==> src/rtl/regfile_dump.sv <==
// Register-file dump engine: walks every register pair through the two async
// read ports and streams (address, value) beats out over a valid/ready interface.
module regfile_dump #(
   parameter int NREGS = 32,
   parameter int AW    = 5,
   parameter int DW    = 32
) (
   input  logic          clk,
   input  logic          rst_n,
   input  logic          start,
   output logic          busy,
   output logic          done,
   output logic [AW-1:0] ra1,
   output logic [AW-1:0] ra2,
   input  logic [DW-1:0] rd1,
   input  logic [DW-1:0] rd2,
   input  logic          we3,
   input  logic [AW-1:0] wa3,
   input  logic [DW-1:0] wd3,
   output logic          out_valid,
   input  logic          out_ready,
   output logic [AW-1:0] out_addr,
   output logic [DW-1:0] out_data
);

   typedef enum logic [2:0] {IDLE, READ, SEND0, SEND1, DONE} state_t;

   localparam logic [AW-1:0] LAST_PTR = AW'(NREGS - 2);

   state_t        state, state_nxt;
   logic [AW-1:0] ptr;
   logic [AW-1:0] ptr_odd;
   logic [DW-1:0] buf0, buf1;
   logic          fwd0, fwd1;

   // ptr is always even, so the odd partner is formed by setting bit 0; this
   // keeps ra2 in range without an adder.
   assign ptr_odd = {ptr[AW-1:1], 1'b1};
   assign ra1     = ptr;
   assign ra2     = ptr_odd;

   // A write landing on the capture edge must win over the stale read data.
   assign fwd0 = we3 && (wa3 == ptr)     && (wa3 != '0);
   assign fwd1 = we3 && (wa3 == ptr_odd) && (wa3 != '0);

   // NOTE: sequential state uses non-blocking assignments so every flop
   // samples pre-edge values regardless of process ordering.
   always_ff @(posedge clk or negedge rst_n) begin
      if (!rst_n) state <= IDLE;
      else        state <= state_nxt;
   end

   always_comb begin
      // NOTE: default first so no path leaves state_nxt unassigned (no latch).
      state_nxt = state;
      unique case (state)
         IDLE:    if (start) state_nxt = READ;
         READ:    state_nxt = SEND0;
         SEND0:   if (out_ready) state_nxt = SEND1;
         SEND1:   if (out_ready) state_nxt = (ptr == LAST_PTR) ? DONE : READ;
         DONE:    state_nxt = IDLE;
         default: state_nxt = IDLE;
      endcase
   end

   always_ff @(posedge clk or negedge rst_n) begin
      if (!rst_n) begin
         ptr  <= '0;
         buf0 <= '0;
         buf1 <= '0;
      end else begin
         unique case (state)
            IDLE: if (start) ptr <= '0;
            READ: begin
               buf0 <= fwd0 ? wd3 : rd1;
               buf1 <= fwd1 ? wd3 : rd2;
            end
            SEND1: if (out_ready && ptr != LAST_PTR) ptr <= ptr + AW'(2);
            DONE:  ptr <= '0;
            default: ;
         endcase
      end
   end

   always_comb begin
      busy      = (state != IDLE);
      done      = (state == DONE);
      out_valid = (state == SEND0) || (state == SEND1);
      out_addr  = '0;
      out_data  = '0;
      if (state == SEND0) begin
         out_addr = ptr;
         out_data = buf0;
      end else if (state == SEND1) begin
         out_addr = ptr_odd;
         out_data = buf1;
      end
   end

endmodule
==> config.mk <==
export PLATFORM = asap7
export DESIGN_NAME = regfile_dump
export DESIGN_NICKNAME = d
export VERILOG_FILES = /design/src/rtl/regfile_dump.sv
export SDC_FILE = /design/constraint.sdc
export NUM_CORES = 1
export LEC_CHECK = 0
export BUFFER_PORTS_ARGS = -buffer_cell BUFx4_ASAP7_75t_R
export CAP_MARGIN = 20
export CORE_MARGIN = 2.5
export CORE_UTILIZATION = 55
export CORNER = BC
export CTS_CLUSTER_DIAMETER = 20
export DETAILED_ROUTE_END_ITERATION = 8
export GPL_TIMING_DRIVEN = 0
export PLACE_DENSITY = 0.91
export REMOVE_ABC_BUFFERS = 1
export SYNTH_ARGS = -nofsm -noshare
export SYNTH_HDL_FRONTEND = slang
export SYNTH_SLANG_ARGS = --single-unit
==> constraint.sdc <==
# times in ps, capacitances in fF
create_clock -name clk -period 310 [get_ports clk]
set_input_delay 62 -clock clk [delete_from_list [all_inputs] [get_ports clk]]
set_output_delay 62 -clock clk [all_outputs]
set_load 3 [all_outputs]
==> flow_summary.ini, run 1 <==
[place]
dp.cells = 801
dpl.hpwl_um = 1438
dp_worst_setup_slack_ps = -34.28
portBuffers = 153
dpl_cell_area_um2 = 91.21
gp_congestion = 0.5468

[critical_path]
cp-start-kind = flop
setup.worst_path.class = flop to output pin
end_kind = output pin
r2r_slack_ps = 14
critPathSlowestCell = DFFASRHQNx1
critPathTopFamily = flip-flops
cp.depth = 4
cp_max_fo = 33
cp.required_ps = 248
reg2reg_depth = 4
crit_buf_inv = 2
worstPathArrival_ps = 238
critical_path.max_stage_delay_ps = 51
path_cells = INVx3 -> AND2x2 -> OA211x2 -> BUFx4

[final_layout]
multi_input_area_um2 = 38.27
drive_gt1_frac = 0.4074
synthToLayoutAreaGrowth_pct = 26.30
nets = 836
area.sequential_um2 = 26.91
design_area_um2 = 93.20
final_core_util = 0.7145
diodes = 0
fillers = 656
finalNonFillerCells = 818

[grt]
grt_pass1_wl_um = 3075
grt_use_total = 0.08686
grt-ovfl-total = 0
grt_pass1_vias = 5642
grt_max_degree = 72

[logic_synthesis]
synth_area_um2 = 73.79
synth_area_leaders = DFFASRHQNx1 (36%), OA211x2 (11%), AOI221x1 (8.9%), NAND2x1 (8.1%), AND4x1 (4.6%)
synth-seq-cells = 71
netlist_instances = 548
synth_top_area_share = 0.3648
yosys_warnings = 1
synth_cell_types = 37
yosysSeqAreaShare = 0.3648
avgSynthCellArea_um2 = 0.1347
yosys.area.top_type = DFFASRHQNx1

[clocking]
cts_root_buffer = BUFx4
clk_pin_slew_ps = 17
clock_path_buffers = 2
tritoncts = done
clk_latency_ps = 46
clock_sinks = 71
cts.htree.levels = 3
cts_buffers = 9

[outcome]
status = completed

[route]
drtIter0Drc = 238
routed-via-count = 6120
postRouteAntennaNets = 0
wire_per_inst_um = 2.474
viasPerCell = 7.482
first_pass_iters = 4
drc = 0
routed_wl_um = 2024

[pwr]
p_leak_nw = 49.62
seqPwrFrac = 0.300
pwr-share-comb = 0.607
swShare = 0.3948
pwr-share-clk = 0.093
p_int_mw = 1.557
switching_power_mw = 1.016
power-per-cell-area_nw_per_um2 = 27610
power_mw = 2.573
ir_worst_vdd_mv = 11.15

[sta]
tightestPinTransition_ps = 182.5
finalSetupViolCount = 0
finalCritPeriodShare = 0.9678
whs_ps = 35.59
slew-limit-headroom = 0.4296
fin_crit_ps = 300.0
drv_slew = 0
worst_slack_ps = 9.987
tns_ps = 0
fmaxAchievable_ghz = 3.333
fin_skew_ps = 3.376
rsz0062_at_grt = false
finalHoldViolations = 0

[floorplan]
start_util = 0.5657
design.portCount = 156
dieArea_um2 = 275.0
coreArea_um2 = 130.4
die_height_um = 16.58
rows = 42
dieWidth_um = 16.58

[min_path]
min_path_type = input pin to async pin

[flow_run]
cap_violations = 0
-- cell families after synthesis --
| group | synth area share |
|---|---|
| simple gates | 0.2826 |
| other cells | 0.001186 |
| buf+inv | 0.1174 |
| xor+xnor | 0.01778 |
| flops | 0.3648 |
| compound gates | 0.2164 |
-- worst register-to-register path, stage by stage (launching register included) --
cell and delay (ps):
DFFASRHQNx1 65, XNOR2x1 24, OR4x2 69, NOR2x2 84
OA211x2 40
-- registers in the layout, summed over array words and instances (netlist names) --
register / flops
buf0: 32
buf1: 32
ra1: 4
state: 3
-- power by group through the flow --
| stage | sequential (mW) | clock (mW) | combinational, mW |
|---|---|---|---|
| floorplan | 0.788 | 0 | 1.10 |
| global route | 0.782 | 0.251 | 1.62 |
| global placement | 0.807 | 0 | 1.57 |
| detailed placement | 0.784 | 0 | 1.55 |
| finish | 0.773 | 0.239 | 1.56 |
| CTS | 0.775 | 0.241 | 1.56 |
-- per-layer routing --
metal | part of all wire | routed length, µm | up-vias | track usage
M3 | 0.45 | 912 | 526 | 0.1627
M1 | - | - | 2198 | -
M7 | 0 | 0 | - | 0
M2 | 0.32 | 644 | 3269 | 0.1732
M4 | 0.15 | 306 | 125 | 0.04623
M6 | 0 | 0 | 0 | 0
M5 | 0.079 | 160 | 2 | 0.04542
-- final timing paths --
path	start	endpoint
max	state[1]	out_data[23]
min	rst_n	buf0[3]
max reg2reg	ra1[2]	buf0[16]
min reg2reg	buf1[12]	buf1[12]
max in group asynchronous	rst_n	buf1[30]
min in group clk	rd2[8]	buf1[8]
-- cells in the mapped netlist --
library cell  number
OR2x4              8
AO22x1             1
BUFx2             31
OA21x2             4
OR3x1              1
TIEHIx1            1
AND3x1             8
BUFx6f             6
OR3x2              1
DFFASRHQNx1       71
AND2x2             3
AOI211x1           1
AOI221x1          32
OR5x1              1
XNOR2x1            2
BUFx3             20
AND4x1            33
INVx1             74
OR4x2              3
BUFx4f             2
OR2x2             24
AO221x1            1
XNOR2x2            2
NAND2x1           68
AO21x1             2
NOR2x1            36
AOI21x1            1
TIELOx1            1
AO211x2            2
AND5x2             1
OR4x1             31
BUFx5              2
OA211x2           67
NOR3x1             1
XOR2x2             4
AND5x1             1
INVx3              1
-- timing repair --
item | in CTS | in global routing
pin swaps | 0 | 0
hold buffers | 0 | 0
endpoints found under the setup margin | 97 | 42
resized for setup | 2 | 2
setup buffers | 1 | 1
-- placed cells by master, fill, tap and decap left out, types with 8 or more instances in the layout --
cell / Yosys / final
OR2x4: 8 / 8
NAND2x1: 68 / 67
AOI221x1: 32 / 32
AND4x1: 33 / 33
OR2x2: 24 / 24
AND3x1: 8 / 8
TIEHIx1: 1 / 72
OR4x1: 31 / 31
BUFx4: 0 / 162
DFFASRHQNx1: 71 / 71
OA211x2: 67 / 67
NOR2x1: 36 / 35
INVx1: 74 / 73
-- layout make-up --
| cell class | instances | area share |
|---|---|---|
| flip-flops and latches | 71 | 0.2888 |
| well taps | 84 | 0.02628 |
| repair buffers | 161 | 0.1863 |
| inverters | 75 | 0.03583 |
| clock buffers | 15 | 0.01783 |
| multi-input cells | 339 | 0.4107 |
| tie cells | 73 | 0.03426 |
No activity file was read; power rests on OpenSTA's default activity.
==> run 2, diff against run 1 <==
CTS_BUF_LIST = BUFx2_ASAP7_75t_R   (was unset)
==> run 2 against run 1 <==
Setup slack got worse by 0.82 ps. Sequential share of layout area rose by 0.19 points. Routed wire length rose by 0.44%. Worst hold slack got worse by 0.23 ps. Clock-buffer cell count fell by 3. Die area did not move. Power fell by 2.8%. Fmax fell by 0.27%. Register-to-register slack barely moved. Via count fell by 0.20%. Utilization fell by 0.47 points. Sequential power barely moved. Largest cell class unchanged.
==> flow_summary.ini, run 2 (synthesized netlist as in run 1, its figures left out) <==
[final_layout]
drive_gt1_frac = 0.4074
diodes = 0
nets = 836
mostFrequentLayoutCells = BUFx4 (153), INVx1 (73), TIEHIx1 (72)
synthToLayoutAreaGrowth_pct = 25.47
final_common_cell = BUFx4
final_core_util = 0.7098

[route]
postRouteAntennaNets = 0
drc = 0
routed_wl_um = 2033
drtIter0Drc = 247
viasPerCell = 7.467
wire_per_inst_um = 2.485
first_pass_iters = 4
routed-via-count = 6108

[outcome]
status = completed

[grt]
grt_max_degree = 72
grt_pass1_vias = 5643
grt-ovfl-total = 0
grt_use_total = 0.08676
grt_pass1_wl_um = 3073

[place]
portBuffers = 153
dp_worst_setup_slack_ps = -34.28
dpl.hpwl_um = 1438
gp_congestion = 0.5468

[clocking]
tritoncts = done
cts.htree.levels = 3
cts_hold_buf = 0
clk_pin_slew_ps = 25
clock_sinks = 71
clock_path_buffers = 2
cts_root_buffer = BUFx2
cts_buffers = 9
clk_latency_ps = 46

[pwr]
switching_power_mw = 1.019
swShare = 0.4077
p_leak_nw = 48.96
pwr-share-clk = 0.068
power-per-cell-area_nw_per_um2 = 27000
power_mw = 2.500
p_int_mw = 1.481
pwr-share-comb = 0.623
seqPwrFrac = 0.308
ir_worst_vdd_mv = 10.24

[floorplan]
coreArea_um2 = 130.4
die_height_um = 16.58
dieWidth_um = 16.58
start_util = 0.5657
design.portCount = 156
dieArea_um2 = 275.0
rows = 42

[sta]
slew-limit-headroom = 0.4168
finalSetupViolCount = 0
tns_ps = 0
drv_slew = 0
worst_slack_ps = 9.167
tightestPinTransition_ps = 186.6
fin_skew_ps = 4.149
finalHoldViolations = 0
finalCritPeriodShare = 0.9704
fmaxAchievable_ghz = 3.324
fin_crit_ps = 300.8
rsz0062_at_grt = false

[critical_path]
worstPathArrival_ps = 239
reg2reg_depth = 4
r2r_end = buf0[16]
cp_max_fo = 32
cp-start-kind = flop
cp.required_ps = 248
r2r-start = ra1[2]
r2r_slack_ps = 12
setup.worst_path.class = flop to output pin
end_kind = output pin

[min_path]
min-delay-start = rd2[8]
hold_path_end = buf1[8]
min_path_type = input pin to flop
hold_depth = 3

[flow_run]
cap_violations = 0
## run 2: cell types whose count changed in the layout (fill, tap and decap cells not counted), sizes merged
cell,before,now
BUF,176,173
INV,75,78
## run 2: area by class of cell
cell class / count / area [µm²]
Clock buffer: 12 / 0.8748
Clock inverter: 3 / 0.1750
Fill cell: 659 / 37.85
Inverter: 75 / 3.339
Multi-Input combinational cell: 339 / 38.27
Sequential cell: 71 / 26.91
Tap cell: 84 / 2.449
Tie cell: 73 / 3.193
Timing Repair Buffer: 161 / 17.36
## run 2: worst max-delay path, cell delays in order, from the launching register on
cell and delay, ps:
DFFASRHQNx1 73, INVx3 48, NAND2x1 10, OA211x2 29, BUFx4 21
## run 2: routing by layer
metal / routed length (µm) / part of all wire / GRT usage / vias up
M7: 0 / 0 / 0 / -
M3: 925 / 0.45 / 0.1632 / 534
M1: - / - / - / 2198
M6: 0 / 0 / 0 / 0
M4: 303 / 0.15 / 0.04721 / 123
M2: 645 / 0.32 / 0.1718 / 3251
M5: 158 / 0.078 / 0.04498 / 2
## run 2: worst max-delay path by stage
stage                        end  slack, ps  startpoint
floorplan                buf0[0]       -134    state[0]
global placement         buf0[1]       -194    state[0]
detailed placement      buf0[20]        -34      wa3[0]
CTS                 out_data[24]          2    state[1]
global route        out_data[23]          3    state[1]
finish              out_data[23]          9    state[0]
## run 2: through the flow
step                std cells  hold WS [ps]  cell area (µm²)
floorplan                 558         43.51            71.54
CTS                       817         33.57            92.42
global placement          795         44.97            89.61
detailed placement        801         45.04            91.21
global route              818         31.21            92.58
finish                    818         35.35            92.58
## run 2: power groups by stage
stage / Combinational [mW] / Clock [mW] / Sequential, mW
2_1_floorplan: 1.10 / 0 / 0.788
3_3_place_gp: 1.57 / 0 / 0.807
3_5_place_dp: 1.55 / 0 / 0.784
4_1_cts: 1.56 / 0.172 / 0.773
5_1_grt: 1.62 / 0.183 / 0.780
6_report: 1.56 / 0.171 / 0.771
## run 2: timing repair
action | 4_1_cts | 5_1_grt
resized for setup | 2 | 2
setup buffers | 1 | 1
endpoints found under the setup margin | 97 | 47
cloned | 0 | 0
==> run 3, diff against run 2 <==
BUFFER_PORTS_ARGS = -buffer_cell BUFx2_ASAP7_75t_R   (was -buffer_cell BUFx4_ASAP7_75t_R)
==> run 3 against run 2 <==
Critical path type is now flop to flop. Utilization down 3.2 points. Via count rose by 0.38%. Critical endpoint is now buf0[23]. Routed wire length shrank 0.54%. Largest power group unchanged. Worst hold slack got worse by 5.9 ps. Sequential share of layout area grew 1.4 points. Setup slack improved by 2.7 ps. First-iteration DRC count decreased by 21%. Clock skew decreased by 0.60 ps. Cell area fell by 4.5%.
==> flow_summary.ini, run 3 (synthesized netlist as in run 1, its figures left out) <==
[sta]
rsz0062_at_grt = false
finalCritPeriodShare = 0.9618
whs_ps = 29.47
fmaxAchievable_ghz = 3.354
fin_skew_ps = 3.552
fin_crit_ps = 298.2
finalHoldViolations = 0
slew-limit-headroom = 0.3959
tightestPinTransition_ps = 193.3
finalSetupViolCount = 0
worst_slack_ps = 11.83
drv_slew = 0

[clocking]
clock_sinks = 71
cts.htree.levels = 3
clk_latency_ps = 46
clock_path_buffers = 2
tritoncts = done
cts_root_buffer = BUFx2
clk_pin_slew_ps = 26
cts_buffers = 9
cts_hold_buf = 0

[critical_path]
end_kind = flop
worstPathArrival_ps = 331
setup.worst_path.class = flop to flop
cp-start-kind = flop
cp_max_fo = 33
cp.required_ps = 343
r2r_slack_ps = 12

[final_layout]
synthToLayoutAreaGrowth_pct = 19.80
diodes = 0
mostFrequentLayoutCells = BUFx2 (164), INVx1 (73), TIEHIx1 (72)
fillers = 632
final_common_cell = BUFx2
drive_gt1_frac = 0.4082
multi_input_area_um2 = 38.33
area.sequential_um2 = 26.91
nets = 838

[place]
gp_congestion = 0.5426
dpl.hpwl_um = 1426
portBuffers = 153
dp_worst_setup_slack_ps = -52.22

[floorplan]
dieWidth_um = 16.58
start_util = 0.5657
design.portCount = 156
rows = 42
coreArea_um2 = 130.4
dieArea_um2 = 275.0
die_height_um = 16.58

[pwr]
ir_worst_vdd_mv = 9.443
p_leak_nw = 44.16
power-per-cell-area_nw_per_um2 = 27010

[route]
viasPerCell = 7.486
routed-via-count = 6131
drtIter0Drc = 194
wire_per_inst_um = 2.469
routed_wl_um = 2022
first_pass_iters = 4
postRouteAntennaNets = 0
drc = 0

[outcome]
status = completed

[grt]
grt-ovfl-total = 0
grt_pass1_wl_um = 3012
grt_max_degree = 80
grt_use_total = 0.08540
grt_pass1_vias = 5548

[flow_run]
cap_violations = 0

[min_path]
min_path_type = input pin to flop
==> run 3: path summary, 6_finish.rpt <==
check                         start  endpoint  depth (start not counted)
min in group asynchronous     rst_n   buf1[3]                          1
hold reg to reg            buf1[16]  buf1[16]                          1
max in group asynchronous     rst_n   buf0[2]                          2
setup / recovery             ra1[2]  buf0[23]                          4
hold / removal               rd2[7]   buf1[7]                          3
setup reg to reg             ra1[2]  buf0[23]                          4
==> run 3: repair_timing <==
| item | 4_1_cts | 5_1_grt |
|---|---|---|
| pin swaps | 0 | 0 |
| gates resized for setup | 4 | 1 |
| setup buffers | 1 | 3 |
| setup endpoints to repair | 91 | 32 |
| endpoints found under the hold margin | 0 | 0 |
==> run 3: final cells by class <==
cell class              instances  area share
multi-input cells             339      0.4336
flip-flops and latches         71      0.3045
repair buffers                163      0.1493
inverters                      75     0.03777
tie cells                      73     0.03612
well taps                      84     0.02771
clock buffers                  11    0.009071
clock inverters                 3    0.001979
==> run 3: power breakdown <==
part / internal (mW) / switching (mW)
logic: 0.706 / 0.744
registers: 0.611 / 0.162
clock network: 0.0498 / 0.115
total: 1.37 / 1.02
==> run 3: per-layer routing <==
metal,track usage,vias to the layer above,wire (µm)
M7,0,-,0
M6,0,0,0
M5,0.04397,4,157
M4,0.05297,118,348
M3,0.1557,582,913
M2,0.1692,3225,603
M1,-,2202,-
==> run 3: critical path: stages (launching register included) <==
cell	delay, ps
DFFASRHQNx1	66
XNOR2x1	23
OR4x2	68
NOR2x2	66
OA211x2	35
==> run 3: through the flow <==
| stage | utilization | instance area [µm²] | setup TNS, ps | power, mW | cells |
|---|---|---|---|---|---|
| global route | 0.6777 | 88.40 | 0 | 2.469 | 819 |
| global placement | 0.6528 | 85.15 | -12923 | 2.257 | 795 |
| finish | 0.6777 | 88.40 | 0 | 2.387 | 819 |
| floorplan | - | 71.54 | -8322 | 1.892 | 558 |
| CTS | 0.6728 | 87.76 | 0 | 2.370 | 815 |
| detailed placement | 0.6635 | 86.55 | -2336 | 2.211 | 800 |
